### src/rtl/ripple_cnt_ctrl_if.sv
// ripple_cnt_ctrl_if: command strobes in, count/snapshot/status out.
`timescale 1ns/1ps
interface ripple_cnt_ctrl_if #(
   parameter int unsigned WIDTH = 4
);
   logic             load;
   logic [WIDTH-1:0] load_val;
   logic             start;
   logic             stop;
   logic             up;
   logic [WIDTH-1:0] term;
   logic [WIDTH-1:0] count;
   logic [WIDTH-1:0] q_out;
   logic             valid;
   logic             busy;
   logic             done;
   logic             wrap;

   // Command source (software side / testbench)
   modport master (
      output load, load_val, start, stop, up, term,
      input  count, q_out, valid, busy, done, wrap
   );

   // Sequencer side
   modport slave (
      input  load, load_val, start, stop, up, term,
      output count, q_out, valid, busy, done, wrap
   );
endinterface

### src/rtl/ripple_cnt_ctrl.sv
// ripple_cnt_ctrl: preload / run up-down to terminal / settle / publish snapshot.
// Optional wrap pulse built when RIPPLE_CTRL_WRAP_FLAG_EN is defined; otherwise wrap is 0.
`timescale 1ns/1ps
module ripple_cnt_ctrl #(
   parameter int unsigned WIDTH  = 4,
   parameter int unsigned SETTLE = 2
) (
   input logic             CLK,
   input logic             rstn,
   ripple_cnt_ctrl_if.slave bus
);
   localparam int unsigned SW = (SETTLE > 1) ? $clog2(SETTLE) : 1;

   typedef enum logic [1:0] {
      S_IDLE   = 2'd0,
      S_RUN    = 2'd1,
      S_SETTLE = 2'd2,
      S_DONE   = 2'd3
   } state_t;

   state_t           state_q, state_d;
   logic [WIDTH-1:0] count_q, count_d;
   logic [WIDTH-1:0] q_out_q, q_out_d;
   logic [SW-1:0]    settle_q, settle_d;
   logic             valid_q, valid_d;
   logic             busy_q, done_q;
`ifdef RIPPLE_CTRL_WRAP_FLAG_EN
   logic             wrap_q, wrap_d;
`endif

   // Next-state and datapath updates; everything holds unless a state acts on it
   always_comb begin
      state_d  = state_q;
      count_d  = count_q;
      q_out_d  = q_out_q;
      settle_d = settle_q;
      valid_d  = valid_q;
`ifdef RIPPLE_CTRL_WRAP_FLAG_EN
      wrap_d   = 1'b0;
`endif
      case (state_q)
         S_IDLE: begin
            // load wins over a coincident start
            if (bus.load) begin
               count_d = bus.load_val;
            end else if (bus.start) begin
               state_d = S_RUN;
               valid_d = 1'b0;
            end
         end
         S_RUN: begin
            if (bus.stop) begin
               state_d = S_IDLE;
            end else if (count_q == bus.term) begin
               state_d  = S_SETTLE;
               settle_d = SW'(SETTLE - 1);
            end else if (bus.up) begin
               count_d = count_q + WIDTH'(1);
`ifdef RIPPLE_CTRL_WRAP_FLAG_EN
               wrap_d  = &count_q;
`endif
            end else begin
               count_d = count_q - WIDTH'(1);
`ifdef RIPPLE_CTRL_WRAP_FLAG_EN
               wrap_d  = ~|count_q;
`endif
            end
         end
         S_SETTLE: begin
            if (settle_q == '0) begin
               state_d = S_DONE;
               q_out_d = count_q;
               valid_d = 1'b1;
            end else begin
               settle_d = settle_q - SW'(1);
            end
         end
         S_DONE: begin
            state_d = S_IDLE;
         end
         default: begin
            state_d = S_IDLE;
         end
      endcase
   end

   // State, datapath and status registers; busy/done track the next state
   always_ff @(posedge CLK or negedge rstn) begin
      if (!rstn) begin
         state_q  <= S_IDLE;
         count_q  <= '0;
         q_out_q  <= '0;
         settle_q <= '0;
         valid_q  <= 1'b0;
         busy_q   <= 1'b0;
         done_q   <= 1'b0;
      end else begin
         state_q  <= state_d;
         count_q  <= count_d;
         q_out_q  <= q_out_d;
         settle_q <= settle_d;
         valid_q  <= valid_d;
         busy_q   <= (state_d != S_IDLE);
         done_q   <= (state_d == S_DONE);
      end
   end

`ifdef RIPPLE_CTRL_WRAP_FLAG_EN
   // One-cycle pulse after a RUN step that crossed the modulo boundary
   always_ff @(posedge CLK or negedge rstn) begin
      if (!rstn) begin
         wrap_q <= 1'b0;
      end else begin
         wrap_q <= wrap_d;
      end
   end
   assign bus.wrap = wrap_q;
`else
   assign bus.wrap = 1'b0;
`endif

   assign bus.count = count_q;
   assign bus.q_out = q_out_q;
   assign bus.valid = valid_q;
   assign bus.busy  = busy_q;
   assign bus.done  = done_q;

endmodule
### src/flat_wrapper.sv
// flat-port wrapper written by rule: the top's interface ports become plain ports
module ripple_cnt_ctrl_flat 
#(
   parameter int unsigned WIDTH  = 4,
   parameter int unsigned SETTLE = 2
)
  (CLK, rstn, bus_load, bus_load_val, bus_start, bus_stop, bus_up, bus_term, bus_count, bus_q_out, bus_valid, bus_busy, bus_done, bus_wrap);
  ripple_cnt_ctrl_if #(.WIDTH(WIDTH)) bus_i ();
  input logic CLK;
  input logic rstn;
  input wire logic [$bits(bus_i.load)-1:0] bus_load;
  input wire logic [$bits(bus_i.load_val)-1:0] bus_load_val;
  input wire logic [$bits(bus_i.start)-1:0] bus_start;
  input wire logic [$bits(bus_i.stop)-1:0] bus_stop;
  input wire logic [$bits(bus_i.up)-1:0] bus_up;
  input wire logic [$bits(bus_i.term)-1:0] bus_term;
  output wire logic [$bits(bus_i.count)-1:0] bus_count;
  output wire logic [$bits(bus_i.q_out)-1:0] bus_q_out;
  output wire logic [$bits(bus_i.valid)-1:0] bus_valid;
  output wire logic [$bits(bus_i.busy)-1:0] bus_busy;
  output wire logic [$bits(bus_i.done)-1:0] bus_done;
  output wire logic [$bits(bus_i.wrap)-1:0] bus_wrap;
  assign bus_i.load = bus_load;
  assign bus_i.load_val = bus_load_val;
  assign bus_i.start = bus_start;
  assign bus_i.stop = bus_stop;
  assign bus_i.up = bus_up;
  assign bus_i.term = bus_term;
  assign bus_count = bus_i.count;
  assign bus_q_out = bus_i.q_out;
  assign bus_valid = bus_i.valid;
  assign bus_busy = bus_i.busy;
  assign bus_done = bus_i.done;
  assign bus_wrap = bus_i.wrap;
  ripple_cnt_ctrl #(.WIDTH(WIDTH), .SETTLE(SETTLE)) u_core (.CLK(CLK), .rstn(rstn), .bus(bus_i));
endmodule
### config.mk
export PLATFORM = asap7
export DESIGN_NAME = ripple_cnt_ctrl_flat
export DESIGN_NICKNAME = d
export VERILOG_FILES = /design/src/rtl/ripple_cnt_ctrl_if.sv /design/src/rtl/ripple_cnt_ctrl.sv /design/src/flat_wrapper.sv
export SDC_FILE = /design/constraint.sdc
export NUM_CORES = 1
export LEC_CHECK = 0
export ABC_CLOCK_PERIOD_IN_PS = 320
export BUFFER_PORTS_ARGS = -buffer_cell BUFx3_ASAP7_75t_R
export CAP_MARGIN = 10
export CORE_MARGIN = 1
export CORE_UTILIZATION = 50
export CORNER = BC
export DETAILED_ROUTE_END_ITERATION = 10
export PLACE_DENSITY = 0.77
export SLEW_MARGIN = 20
export SYNTH_ARGS = -nofsm -noshare
export SYNTH_HDL_FRONTEND = slang
export SYNTH_SLANG_ARGS = --single-unit
### constraint.sdc
# times in ps, capacitances in fF
create_clock -name CLK -period 320 [get_ports CLK]
set_clock_uncertainty 15 [all_clocks]
set_input_delay 64 -clock CLK [delete_from_list [all_inputs] [get_ports CLK]]
set_output_delay 64 -clock CLK [all_outputs]
set_load 1 [all_outputs]
=== After elaboration in Yosys (flattened, before gate mapping) ===
Index checks and enable logic that the tools add are counted.

* Register bits after elaboration: 14
* Input port bits: 14
* Output and inout bits: 12
* Logic and storage cells: 51

* $add $sub $neg: 3
* Equal/unequal tests: 12
* Muxes and demuxes: 19
* Bitwise gates (word level): 1
* Reduce and logical (&&, ||, !) cells: 9

{| class="wikitable"
|+ Operator list
! cell !! count
|-
| 4-bit two-way mux || 4
|-
| 2-bit != test, second input constant || 6
|-
| 2-bit two-way mux || 5
|-
| 2-bit case mux with 4 select lines || 1
|-
| 4-bit case mux with 2 select lines || 1
|-
| 4-bit AND reduction || 2
|-
| 2-bit nonzero test || 4
|-
| 2-bit == test, second input constant || 3
|-
| 1-bit two-way mux || 6
|-
| 4-bit by 1-bit adder with 4-bit output, second input constant || 1
|-
| 4-bit == test || 1
|-
| 1-bit case mux with 2 select lines || 2
|-
| 4-bit by 1-bit subtractor with 4-bit output, second input constant || 1
|-
| 3-bit AND reduction || 1
|-
| 2-bit by 1-bit == test with 1-bit output, second input constant || 1
|-
| 2-bit logical NOT || 1
|-
| 2-bit by 1-bit != test with 1-bit output, second input constant || 1
|-
| 2-bit AND reduction || 1
|-
| 1-bit NOT || 1
|-
| 1-bit subtractor, second input constant || 1
|}

=== Longest topological paths before layout ===
Gate-level depths: netlist of the first run.

* Depth after elaboration: 5
* Mapped depth: 7
* Mapped depth without buffers: 6

=== Least setup slack after synthesis of the first run ===
No wires, ideal clock.

* Kind: register to register
* Start point: reg u_core.count_q[1] (netlist: u_core.bus.count[1])
* End point: reg u_core.count_q[2] (netlist: u_core.bus.count[2])
* Library setup time: 14.7 ps
* Data arrival time: 178.7 ps
* Data required time: 290.3 ps
* Slack: 111.5 ps
* Stages on the path, launching flop included: 7
* Buffers on the path: 0
* Clock period less this slack: 208.5 ps
* Path through: DFFASRHQNx1 INVx1 FAx1 XOR2x2 AND4x1 AO32x1 AO21x1

* Cells in the longest elaborated chain, start to end: 5
* Elaborated cells on any way between the ends: 9
* Those cells by class: 2 x add/sub; 2 x eq/ne; 4 x mux; 1 x reduce/logical

{| class="wikitable"
|+ Ends and longest elaborated chain
! what !! RTL line !! RTL
|-
| start: declaration || ripple_cnt_ctrl.sv:22 || <nowiki>logic [WIDTH-1:0] count_q, count_d;</nowiki>
|-
| start signal: assignment || ripple_cnt_ctrl.sv:99 || <nowiki>count_q <= count_d;</nowiki>
|-
| 4-bit by 1-bit subtractor with 4-bit output or 4-bit by 1-bit adder with 4-bit output (tied branches) || ripple_cnt_ctrl.sv:63, ripple_cnt_ctrl.sv:58 ||
|-
| 4-bit two-way mux || ripple_cnt_ctrl.sv:57 || <nowiki>end else if (bus.up) begin</nowiki>
|-
| 4-bit two-way mux || ripple_cnt_ctrl.sv:54 || <nowiki>end else if (count_q == bus.term) begin</nowiki>
|-
| 4-bit two-way mux || ripple_cnt_ctrl.sv:52 || <nowiki>if (bus.stop) begin</nowiki>
|-
| 4-bit case mux with 2 select lines || ripple_cnt_ctrl.sv:41 || <nowiki>case (state_q)</nowiki>
|}

Several ways; a longest one is shown, not always the timed one. The select of a mux whose other input is x is not followed.
A chain may end at the register's enable or synchronous reset.

=== Worst setup path in the final report of the first run ===
* Start point: reg u_core.count_q[0] (netlist: u_core.bus.count[0])
* End point: reg u_core.count_q[2] (netlist: u_core.bus.count[2])

The elaborated chain is that of the path after synthesis.

==> impl_metrics.ini, run 1 <==
[setup_path]
cp_slowest_cell = DFFASRHQNx1
path_class = flip-flop to flip-flop
critPathBufInv = 1
r2r_cells = 6
r2r_slack_ps = 101
start_kind = flip-flop
r2r_end = u_core.bus.count[2]
critPathCaptureType = flip-flop
slowest_delay_ps = 63
crit_arrival_ps = 223
path_cells = INVx1 > FAx1 > XOR2x2 > AND4x1 > AO32x1 > AO21x1
crit_required_ps = 324
cp_top_family = flip-flops
worstPathMaxFanout = 6
r2r_start = u_core.bus.count[0]

[routing]
antenna_left = 0
vias = 815
drtIter0Drc = 6
wl_per_cell_um = 1.27
firstDrtPassIters = 2
viasPerCell = 5.19
route.detailed.drc = 0
drt_wl_total_um = 200

[clocking]
clockRootBuffer = BUFx2
cts_buffers = 3
ctsResizeCount = 0
clock_latency_ps = 31
path_clk_slew_ps = 19
postCtsHoldBufs = 0
clock_path_buffers = 2
htreeDepth = 1
cts.sinks = 14
cts_tree = done
cts_setup_buffers = 0

[global_route]
grt_max_degree = 15
grt_pass1_vias = 807
grt_overflow_total = 0
grt_use_total = 0.0545
grt_pass1_wl_um = 330

[power_and_ir_drop]
power.density_nw_per_um2 = 25200
cellLeakagePower_nw = 7.69
peakVddDrop_mv = 8.20

[sta]
setup_tns_ps = 0
finalCritPeriodShare = 0.684
hold_viol_final = 0
grt_setup_unrepaired = false
max_slew_margin = 0.797
fin_ws_ps = 101
tightestPinTransition_ps = 65.0
period_minus_slack_ps = 219
max_freq_mhz = 4570
setup_viol = 0
drv_slew = 0

[synthesis]
synth.most_common_cell = INVx1
synth-seq-cells = 14
synth-async-reset-ratio = 1.00
synthTopCellsByArea = DFFASRHQNx1 (44%), OA21x2 (6.8%), INVx1 (5.8%)
yosysTopAreaCellShare = 0.441
ys_top_cells_by_count = INVx1 (16), DFFASRHQNx1 (14), OA21x2 (8), NAND2x1 (7)
synth.lib_cells_used.distinct = 25
syn_area_sq_um = 12.0
yosysSeqAreaShare = 0.441
yosysTopAreaCell = DFFASRHQNx1
synth.avg_cell_area_sq_um = 0.142
syn_inst = 85
ys_warn_count = 1
yosys_most_used_dff = DFFASRHQNx1

[final_layout]
fill_cells = 132
n_antenna_cell = 0
nNetsFinal = 139
post_route_cells_drive_above_1_share = 0.350
syn_to_final_growth_pct = 31.1
multi_input_area_sq_um = 5.58
seqCellArea_sq_um = 5.31

[die]
die_x_um = 6.91
num_rows = 17
coreArea_sq_um = 22.3
initial_core_util = 0.540
dieArea_sq_um = 47.7
die_h_um = 6.91
io_pins = 26

[place]
port_buffers = 24
place.gp.congestion = 0.493
dp.final_hpwl_um = 169
dp_slack_ps = 104

[run]
max_cap_violations = 0

[worst_hold_path]
hp-class = primary input to asynchronous set/reset pin

[status]
status = finished clean
-- state kept, by name, summed over array words and instances (netlist names) --
signal / flops
u_core.bus.busy: 1
u_core.bus.valid: 1
u_core.state_q: 2
u_core.bus.q_out: 4
u_core.settle_q: 1
u_core.bus.count: 4
u_core.bus.done: 1
-- worst reg2reg max path, delay by kind of cell, from the launching register on --
family / cells / stage delay [ps]
flops: 1 / 63
xor+xnor: 1 / 31
compound gates: 2 / 31
buf+inv: 1 / 24
fa+ha+maj: 1 / 23
simple gates: 1 / 22
-- report_power, final --
part	total, mW	internal, mW	leakage, nW	switching (mW)
clock	0.0471	0.0266	0.283	0.0205
combinational	0.210	0.113	5.83	0.0979
sequential	0.141	0.105	1.58	0.0358
-- per-stage QoR --
stage / util / hold WS (ps) / cells / instance area (sq um) / total power, mW
3_5_place_dp: 0.690 / 23.7 / 153 / 15.4 / 0.354
2_1_floorplan: - / 22.0 / 98 / 12.6 / 0.297
4_1_cts: 0.708 / 13.9 / 157 / 15.8 / 0.401
5_1_grt: 0.708 / 13.2 / 157 / 15.8 / 0.412
3_3_place_gp: 0.690 / 23.3 / 153 / 15.4 / 0.351
6_report: 0.708 / 13.5 / 157 / 15.8 / 0.398
-- layout by cell type (no fill, tap or decap), types with 2 or more instances in the layout --
| master | instances |
|---|---|
| BUFx3 | 24 |
| INVx1 | 16 |
| DFFASRHQNx1 | 14 |
| TIEHIx1 | 14 |
| OA21x2 | 8 |
| NAND2x1 | 7 |
| AND2x2 | 4 |
| XNOR2x1 | 4 |
| AND4x1 | 4 |
| OAI21x1 | 4 |
| AOI22x1 | 3 |
| OAI22x1 | 3 |
| BUFx2 | 3 |
| NOR2x1 | 2 |
| OR3x1 | 2 |
| AO21x1 | 2 |
-- cell type report --
type / instances / share of cell area
multi-input cells: 49 / 0.354
flip-flops and latches: 14 / 0.336
repair buffers: 24 / 0.133
well taps: 34 / 0.0628
inverters: 17 / 0.0480
tie cells: 15 / 0.0416
clock buffers: 4 / 0.0249
-- how the worst max path moves through the flow --
stage / slack [ps] / endpoint / from / depth (start not counted)
2_1_floorplan: 112 / u_core.bus.count[2] / u_core.bus.count[1] / 6
3_3_place_gp: 106 / u_core.bus.count[2] / bus_up / 7
3_5_place_dp: 104 / u_core.bus.count[2] / u_core.bus.count[0] / 6
4_1_cts: 102 / u_core.bus.count[2] / u_core.bus.count[0] / 6
5_1_grt: 95 / u_core.bus.count[2] / u_core.bus.count[1] / 6
6_report: 101 / u_core.bus.count[2] / u_core.bus.count[0] / 6
-- kinds of logic after synthesis --
logic type / after synthesis / share of synthesized area
AOI/OAI and AO/OA: 22 / 0.215
and+or+nand+nor: 21 / 0.160
buffers and inverters: 20 / 0.0884
DFF: 14 / 0.441
xor gates and xnor gates: 5 / 0.0714
other: 2 / 0.00726
adders and majority gates: 1 / 0.0169
-- metal layers --
| metal | global-route usage | part of all wire | vias to the layer above | wire [um] |
|---|---|---|---|---|
| M7 | 0 | 0 | - | 0 |
| M6 | 0 | 0 | 0 | 0 |
| M5 | 0.0429 | 0.075 | 0 | 15 |
| M4 | 0.0180 | 0.070 | 16 | 14 |
| M3 | 0.0988 | 0.48 | 45 | 96 |
| M2 | 0.111 | 0.37 | 426 | 73 |
| M1 | - | - | 328 | - |
Power figures use the tool's default switching activity.
==> run 2, diff against run 1 <==
--- a/config.mk
+++ b/config.mk
@@ -5,14 +5,14 @@
 export SDC_FILE = /design/constraint.sdc
 export NUM_CORES = 1
 export LEC_CHECK = 0
-export ABC_CLOCK_PERIOD_IN_PS = 320
+export ABC_CLOCK_PERIOD_IN_PS = 180
 export BUFFER_PORTS_ARGS = -buffer_cell BUFx3_ASAP7_75t_R
 export CAP_MARGIN = 10
 export CORE_MARGIN = 1
-export CORE_UTILIZATION = 50
+export CORE_UTILIZATION = 47
 export CORNER = BC
 export DETAILED_ROUTE_END_ITERATION = 10
-export PLACE_DENSITY = 0.77
+export PLACE_DENSITY = 0.76
 export SLEW_MARGIN = 20
 export SYNTH_ARGS = -nofsm -noshare
 export SYNTH_HDL_FRONTEND = slang
==> constraint.sdc (replaced) <==
# times in ps, capacitances in fF
create_clock -name CLK -period 180 [get_ports CLK]
set_clock_uncertainty 15 [all_clocks]
set_input_delay 36 -clock CLK [delete_from_list [all_inputs] [get_ports CLK]]
set_output_delay 36 -clock CLK [all_outputs]
set_load 1 [all_outputs]
==> run 2 against run 1 <==
Net effect: the run now ends with setup timing unresolved; register-to-register slack worse by 110 ps; die area up 4.5%; hold slack worse by 12 ps; non-clock buffer count up 13; critical path type unchanged; critical endpoint unchanged; largest cell class unchanged.
==> impl_metrics.ini, run 2 (same netlist as run 1, synthesis figures left out) <==
[sta]
fin_ws_ps = -11.5
grt_setup_unrepaired = true
max_freq_mhz = 5220
finalCritPeriodShare = 1.06
setup_viol = 4
max_slew_margin = 0.864
tightestPinTransition_ps = 43.5
drv_slew = 0
period_minus_slack_ps = 191
hold_viol_final = 0

[global_route]
grt_use_total = 0.0560
grt_max_degree = 15
grt_overflow_total = 0
grt_pass1_vias = 870
grt_pass1_wl_um = 360

[power_and_ir_drop]
seq_power_share = 0.298
netSwitchingPower_mw = 0.282
total_power_mw = 0.734
cellLeakagePower_nw = 8.77
peakVddDrop_mv = 14.7
p_int_mw = 0.452
power.density_nw_per_um2 = 43200
power_frac_clock = 0.079
pwr-share-comb = 0.623
switching_share = 0.384

[clocking]
clockRootBuffer = BUFx2
path_clk_slew_ps = 18
cts_tree = done
cts_buffers = 3
htreeDepth = 1
clock_path_buffers = 2
clock_latency_ps = 30
cts.sinks = 14

[routing]
firstDrtPassIters = 2
drtIter0Drc = 37
wl_m3_um = 97
wl_per_cell_um = 1.22
antenna_left = 0
m4_length_um = 21
drt_wl_total_um = 209
vias = 891
viasPerCell = 5.21
wl_m2_um = 75
route.detailed.drc = 0

[setup_path]
slowest_delay_ps = 44
start_kind = flip-flop
crit_required_ps = 184
path_cells = BUFx6f > INVx3 > FAx1 > XOR2x2 > AND4x1 > AO32x1 > AO21x1
path_class = flip-flop to flip-flop
critPathCaptureType = flip-flop
cp_slowest_cell = DFFASRHQNx1
worstPathMaxFanout = 5
crit_arrival_ps = 195

[die]
die_h_um = 7.06
num_rows = 18
io_pins = 26
coreArea_sq_um = 24.4
die_x_um = 7.06
dieArea_sq_um = 49.9
initial_core_util = 0.493

[final_layout]
layout_commonest_cell = BUFx3
finish.utilization = 0.697
fill_cells = 146
nNetsFinal = 152
final_cell_mix = BUFx3 (33), DFFASRHQNx1 (14), TIEHIx1 (14)
n_antenna_cell = 0
syn_to_final_growth_pct = 41.2
post_route_cells_drive_above_1_share = 0.437

[run]
max_cap_violations = 0

[place]
dp_slack_ps = -9.59
place.gp.congestion = 0.496
port_buffers = 24
dp.final_hpwl_um = 179

[status]
violations = setup timing
status = finished, violations left

[worst_hold_path]
hp-class = primary input to flip-flop
## run 2: cell types whose count changed in the layout (fill, tap and decap cells not counted), sizes merged
| cell | before | now |
|---|---|---|
| BUF | 28 | 40 |
## run 2: metal layers
metal  up-vias  share of wire  track usage
M2         467           0.36        0.119
M5           0          0.072       0.0341
M7           -              0            0
M6           0              0            0
M1         356              -            -
M3          53           0.46        0.102
M4          15           0.10       0.0234
## run 2: layout make-up
type | count | area [sq um] | share of cell area
repair buffers | 37 | 3.25 | 0.191
tie cells | 15 | 0.656 | 0.0386
multi-input cells | 49 | 5.70 | 0.335
well taps | 36 | 1.05 | 0.0617
flip-flops and latches | 14 | 5.31 | 0.312
clock buffers | 3 | 0.219 | 0.0129
inverters | 17 | 0.816 | 0.0480
## run 2: power groups by stage
stage | combinational (mW) | clock, mW | sequential [mW]
2_1_floorplan | 0.297 | 0 | 0.231
3_3_place_gp | 0.431 | 0 | 0.221
3_5_place_dp | 0.436 | 0 | 0.222
4_1_cts | 0.439 | 0.0583 | 0.219
5_1_grt | 0.478 | 0.0627 | 0.222
6_report | 0.458 | 0.0580 | 0.219
## run 2: worst max-delay path, delay by kind of cell (launching register included)
kind	cells	cell delay, ps
simple gates	1	21
compound gates	2	30
fa+ha+maj	1	17
buf+inv	2	23
flops	1	44
xor+xnor	1	29
## run 2: per-stage QoR
step | instances | TNS [ps] | area (sq um) | hold slack, ps
floorplan | 98 | -22.1 | 12.6 | 4.10
global placement | 163 | -11.4 | 16.2 | 23.3
detailed placement | 163 | -16.4 | 16.2 | 23.3
CTS | 168 | -18.4 | 16.6 | 0.651
global route | 171 | -43.5 | 17.0 | 0.512
finish | 171 | -29.7 | 17.0 | 1.17
## run 2: final timing paths
kind,startpoint,to,slack [ps],cells past startpoint
max,u_core.bus.count[1],u_core.bus.count[2],-11,7
min,bus_load_val[0],u_core.bus.count[0],1,3
max reg2reg,u_core.bus.count[1],u_core.bus.count[2],-11,7
min reg2reg,u_core.bus.valid,u_core.bus.valid,23,1
max in group asynchronous,rstn,u_core.bus.q_out[1],125,3
min in group asynchronous,rstn,u_core.bus.busy,15,3
## run 2: repair_timing
action                                  in CTS  in global routing
hold buffers                                 2                  1
pin swaps                                    2                  4
gates resized for setup                      1                  3
endpoints found under the setup margin       4                  7
hold endpoints to repair                    14                  1
setup buffers                                0                  3
==> run 3, diff against run 2 <==
--- a/config.mk
+++ b/config.mk
@@ -13,6 +13,7 @@
 export CORNER = BC
 export DETAILED_ROUTE_END_ITERATION = 10
 export PLACE_DENSITY = 0.76
+export SETUP_SLACK_MARGIN = 15.0
 export SLEW_MARGIN = 20
 export SYNTH_ARGS = -nofsm -noshare
 export SYNTH_HDL_FRONTEND = slang
==> run 3 against run 2 <==
Net effect: the run still ends with setup timing unresolved; flip-flop and latch count stayed put; largest power group unchanged; sequential power is 3% higher; power is 8.5% higher; hold slack better by 0.11 ps; routed wire length is 10% higher; global-route usage is 0.47 points higher; clock power is 2% higher.
==> impl_metrics.ini, run 3 (same netlist as run 1, synthesis figures left out) <==
[place]
dp.final_hpwl_um = 173
port_buffers = 24
place_inst = 164
dp_slack_ps = -12.2
place.gp.congestion = 0.482

[die]
io_pins = 26
coreArea_sq_um = 24.4
initial_core_util = 0.493
num_rows = 18
die_h_um = 7.06
die_x_um = 7.06
dieArea_sq_um = 49.9

[setup_path]
path_class = flip-flop to flip-flop
path_cells = INVx2 > FAx1 > XOR2x2 > AND4x1 > AO32x1 > AO21x1
slowest_delay_ps = 56
crit_arrival_ps = 199
r2r_start = u_core.bus.count[1]
cp_top_family = flip-flops
critPathBufInv = 1
critPathCaptureType = flip-flop
crit_path_start = u_core.bus.count[1]
crit_required_ps = 184
worstPathMaxFanout = 4
start_kind = flip-flop
cp_slowest_cell = DFFASRHQNx1

[final_layout]
n_antenna_cell = 0
layout_commonest_cell = BUFx3
nNetsFinal = 161
seqCellArea_sq_um = 5.31
post_route_cells_drive_above_1_share = 0.486
final_cells = 180
multi_input_area_sq_um = 5.82
final_cell_mix = BUFx3 (42), DFFASRHQNx1 (14), TIEHIx1 (14)
fill_cells = 125
finish.utilization = 0.735
syn_to_final_growth_pct = 48.9

[sta]
drv_slew = 0
finalCritPeriodShare = 1.08
max_freq_mhz = 5140
period_minus_slack_ps = 195
max_slew_margin = 0.862
tightestPinTransition_ps = 44.3
grt_setup_unrepaired = true
hold_slack_ps = 1.28
hold_viol_final = 0
fin_ws_ps = -14.7
setup_viol = 7

[global_route]
grt_use_total = 0.0607
grt_pass1_wl_um = 387
grt_pass1_vias = 907
grt_max_degree = 15
grt_overflow_total = 0

[clocking]
cts_buffers = 3
clock_path_buffers = 2
cts_tree = done
clock_latency_ps = 31
path_clk_slew_ps = 18
cts.sinks = 14
htreeDepth = 1
clockRootBuffer = BUFx2

[routing]
drtIter0Drc = 35
wl_per_cell_um = 1.28
firstDrtPassIters = 2
route.detailed.drc = 0
antenna_left = 0
viasPerCell = 5.45
vias = 981
drt_wl_total_um = 230

[worst_hold_path]
hp-class = primary input to flip-flop
min_from = bus_load_val[1]

[power_and_ir_drop]
power.density_nw_per_um2 = 44400
total_power_mw = 0.796
cellLeakagePower_nw = 9.80
peakVddDrop_mv = 15.1

[status]
status = finished, violations left
violations = setup timing

[run]
max_cap_violations = 0
## run 3: cell types whose count changed in the layout (fill, tap and decap cells not counted)
cell | previous run | this run
NAND2x1 | 6 | 5
AND2x4 | 1 | 2
INVx3 | 1 | 2
AND2x2 | 3 | 2
INVx1 | 13 | 12
NAND2x2 | 1 | 2
BUFx3 | 33 | 42
## run 3: where the power goes
part,leakage (nW),internal [mW],switching (mW)
registers,1.58,0.183,0.0423
clock network,0.130,0.0227,0.0363
logic,8.09,0.287,0.225
total,9.80,0.493,0.303
## run 3: what timing repair did
| item | CTS | global route |
|---|---|---|
| hold buffers | 2 | 1 |
| endpoints found under the hold margin | 14 | 1 |
| setup buffers | 5 | 5 |
| pin swaps | 2 | 7 |
| resized for setup | 4 | 2 |
| endpoints found under the setup margin | 15 | 14 |
## run 3: worst paths after layout
check,endpoint,slack [ps],depth (start not counted)
max,u_core.bus.count[2],-15,6
min,u_core.bus.count[1],1,3
max reg2reg,u_core.bus.count[2],-15,6
min reg2reg,u_core.bus.valid,23,1
max in group asynchronous,u_core.bus.q_out[0],125,3
min in group asynchronous,u_core.bus.busy,14,3
## run 3: tightest hold or removal path, stage by stage
cell and delay (ps):
BUFx3 10, AOI22x1 7, OAI22x1 7
## run 3: cell type report
| type | instances | share of cell area |
|---|---|---|
| clock buffer | 3 | 0.0122 |
| inverter | 17 | 0.0472 |
| timing repair buffer | 46 | 0.225 |
| tie | 15 | 0.0366 |
| sequential | 14 | 0.296 |
| tap | 36 | 0.0585 |
| multi-input combinational | 49 | 0.324 |
## run 3: metrics by stage
stage	cell area (sq um)	TNS [ps]
finish	17.9	-47.1
global route	17.9	-71.2
CTS	17.4	-45.7
detailed placement	16.4	-28.2
global placement	16.4	-21.6
floorplan	12.8	-25.5
## run 3: layer usage
layer  global-route usage  share of wire  vias to the layer above  wire [um]
M5                 0.0350          0.061                        0         14
M7                      0              0                        -          0
M3                  0.116           0.49                       60        113
M2                  0.129           0.35                      532         80
M1                      -              -                      373          -
M6                      0              0                        0          0
M4                 0.0200           0.10                       16         23
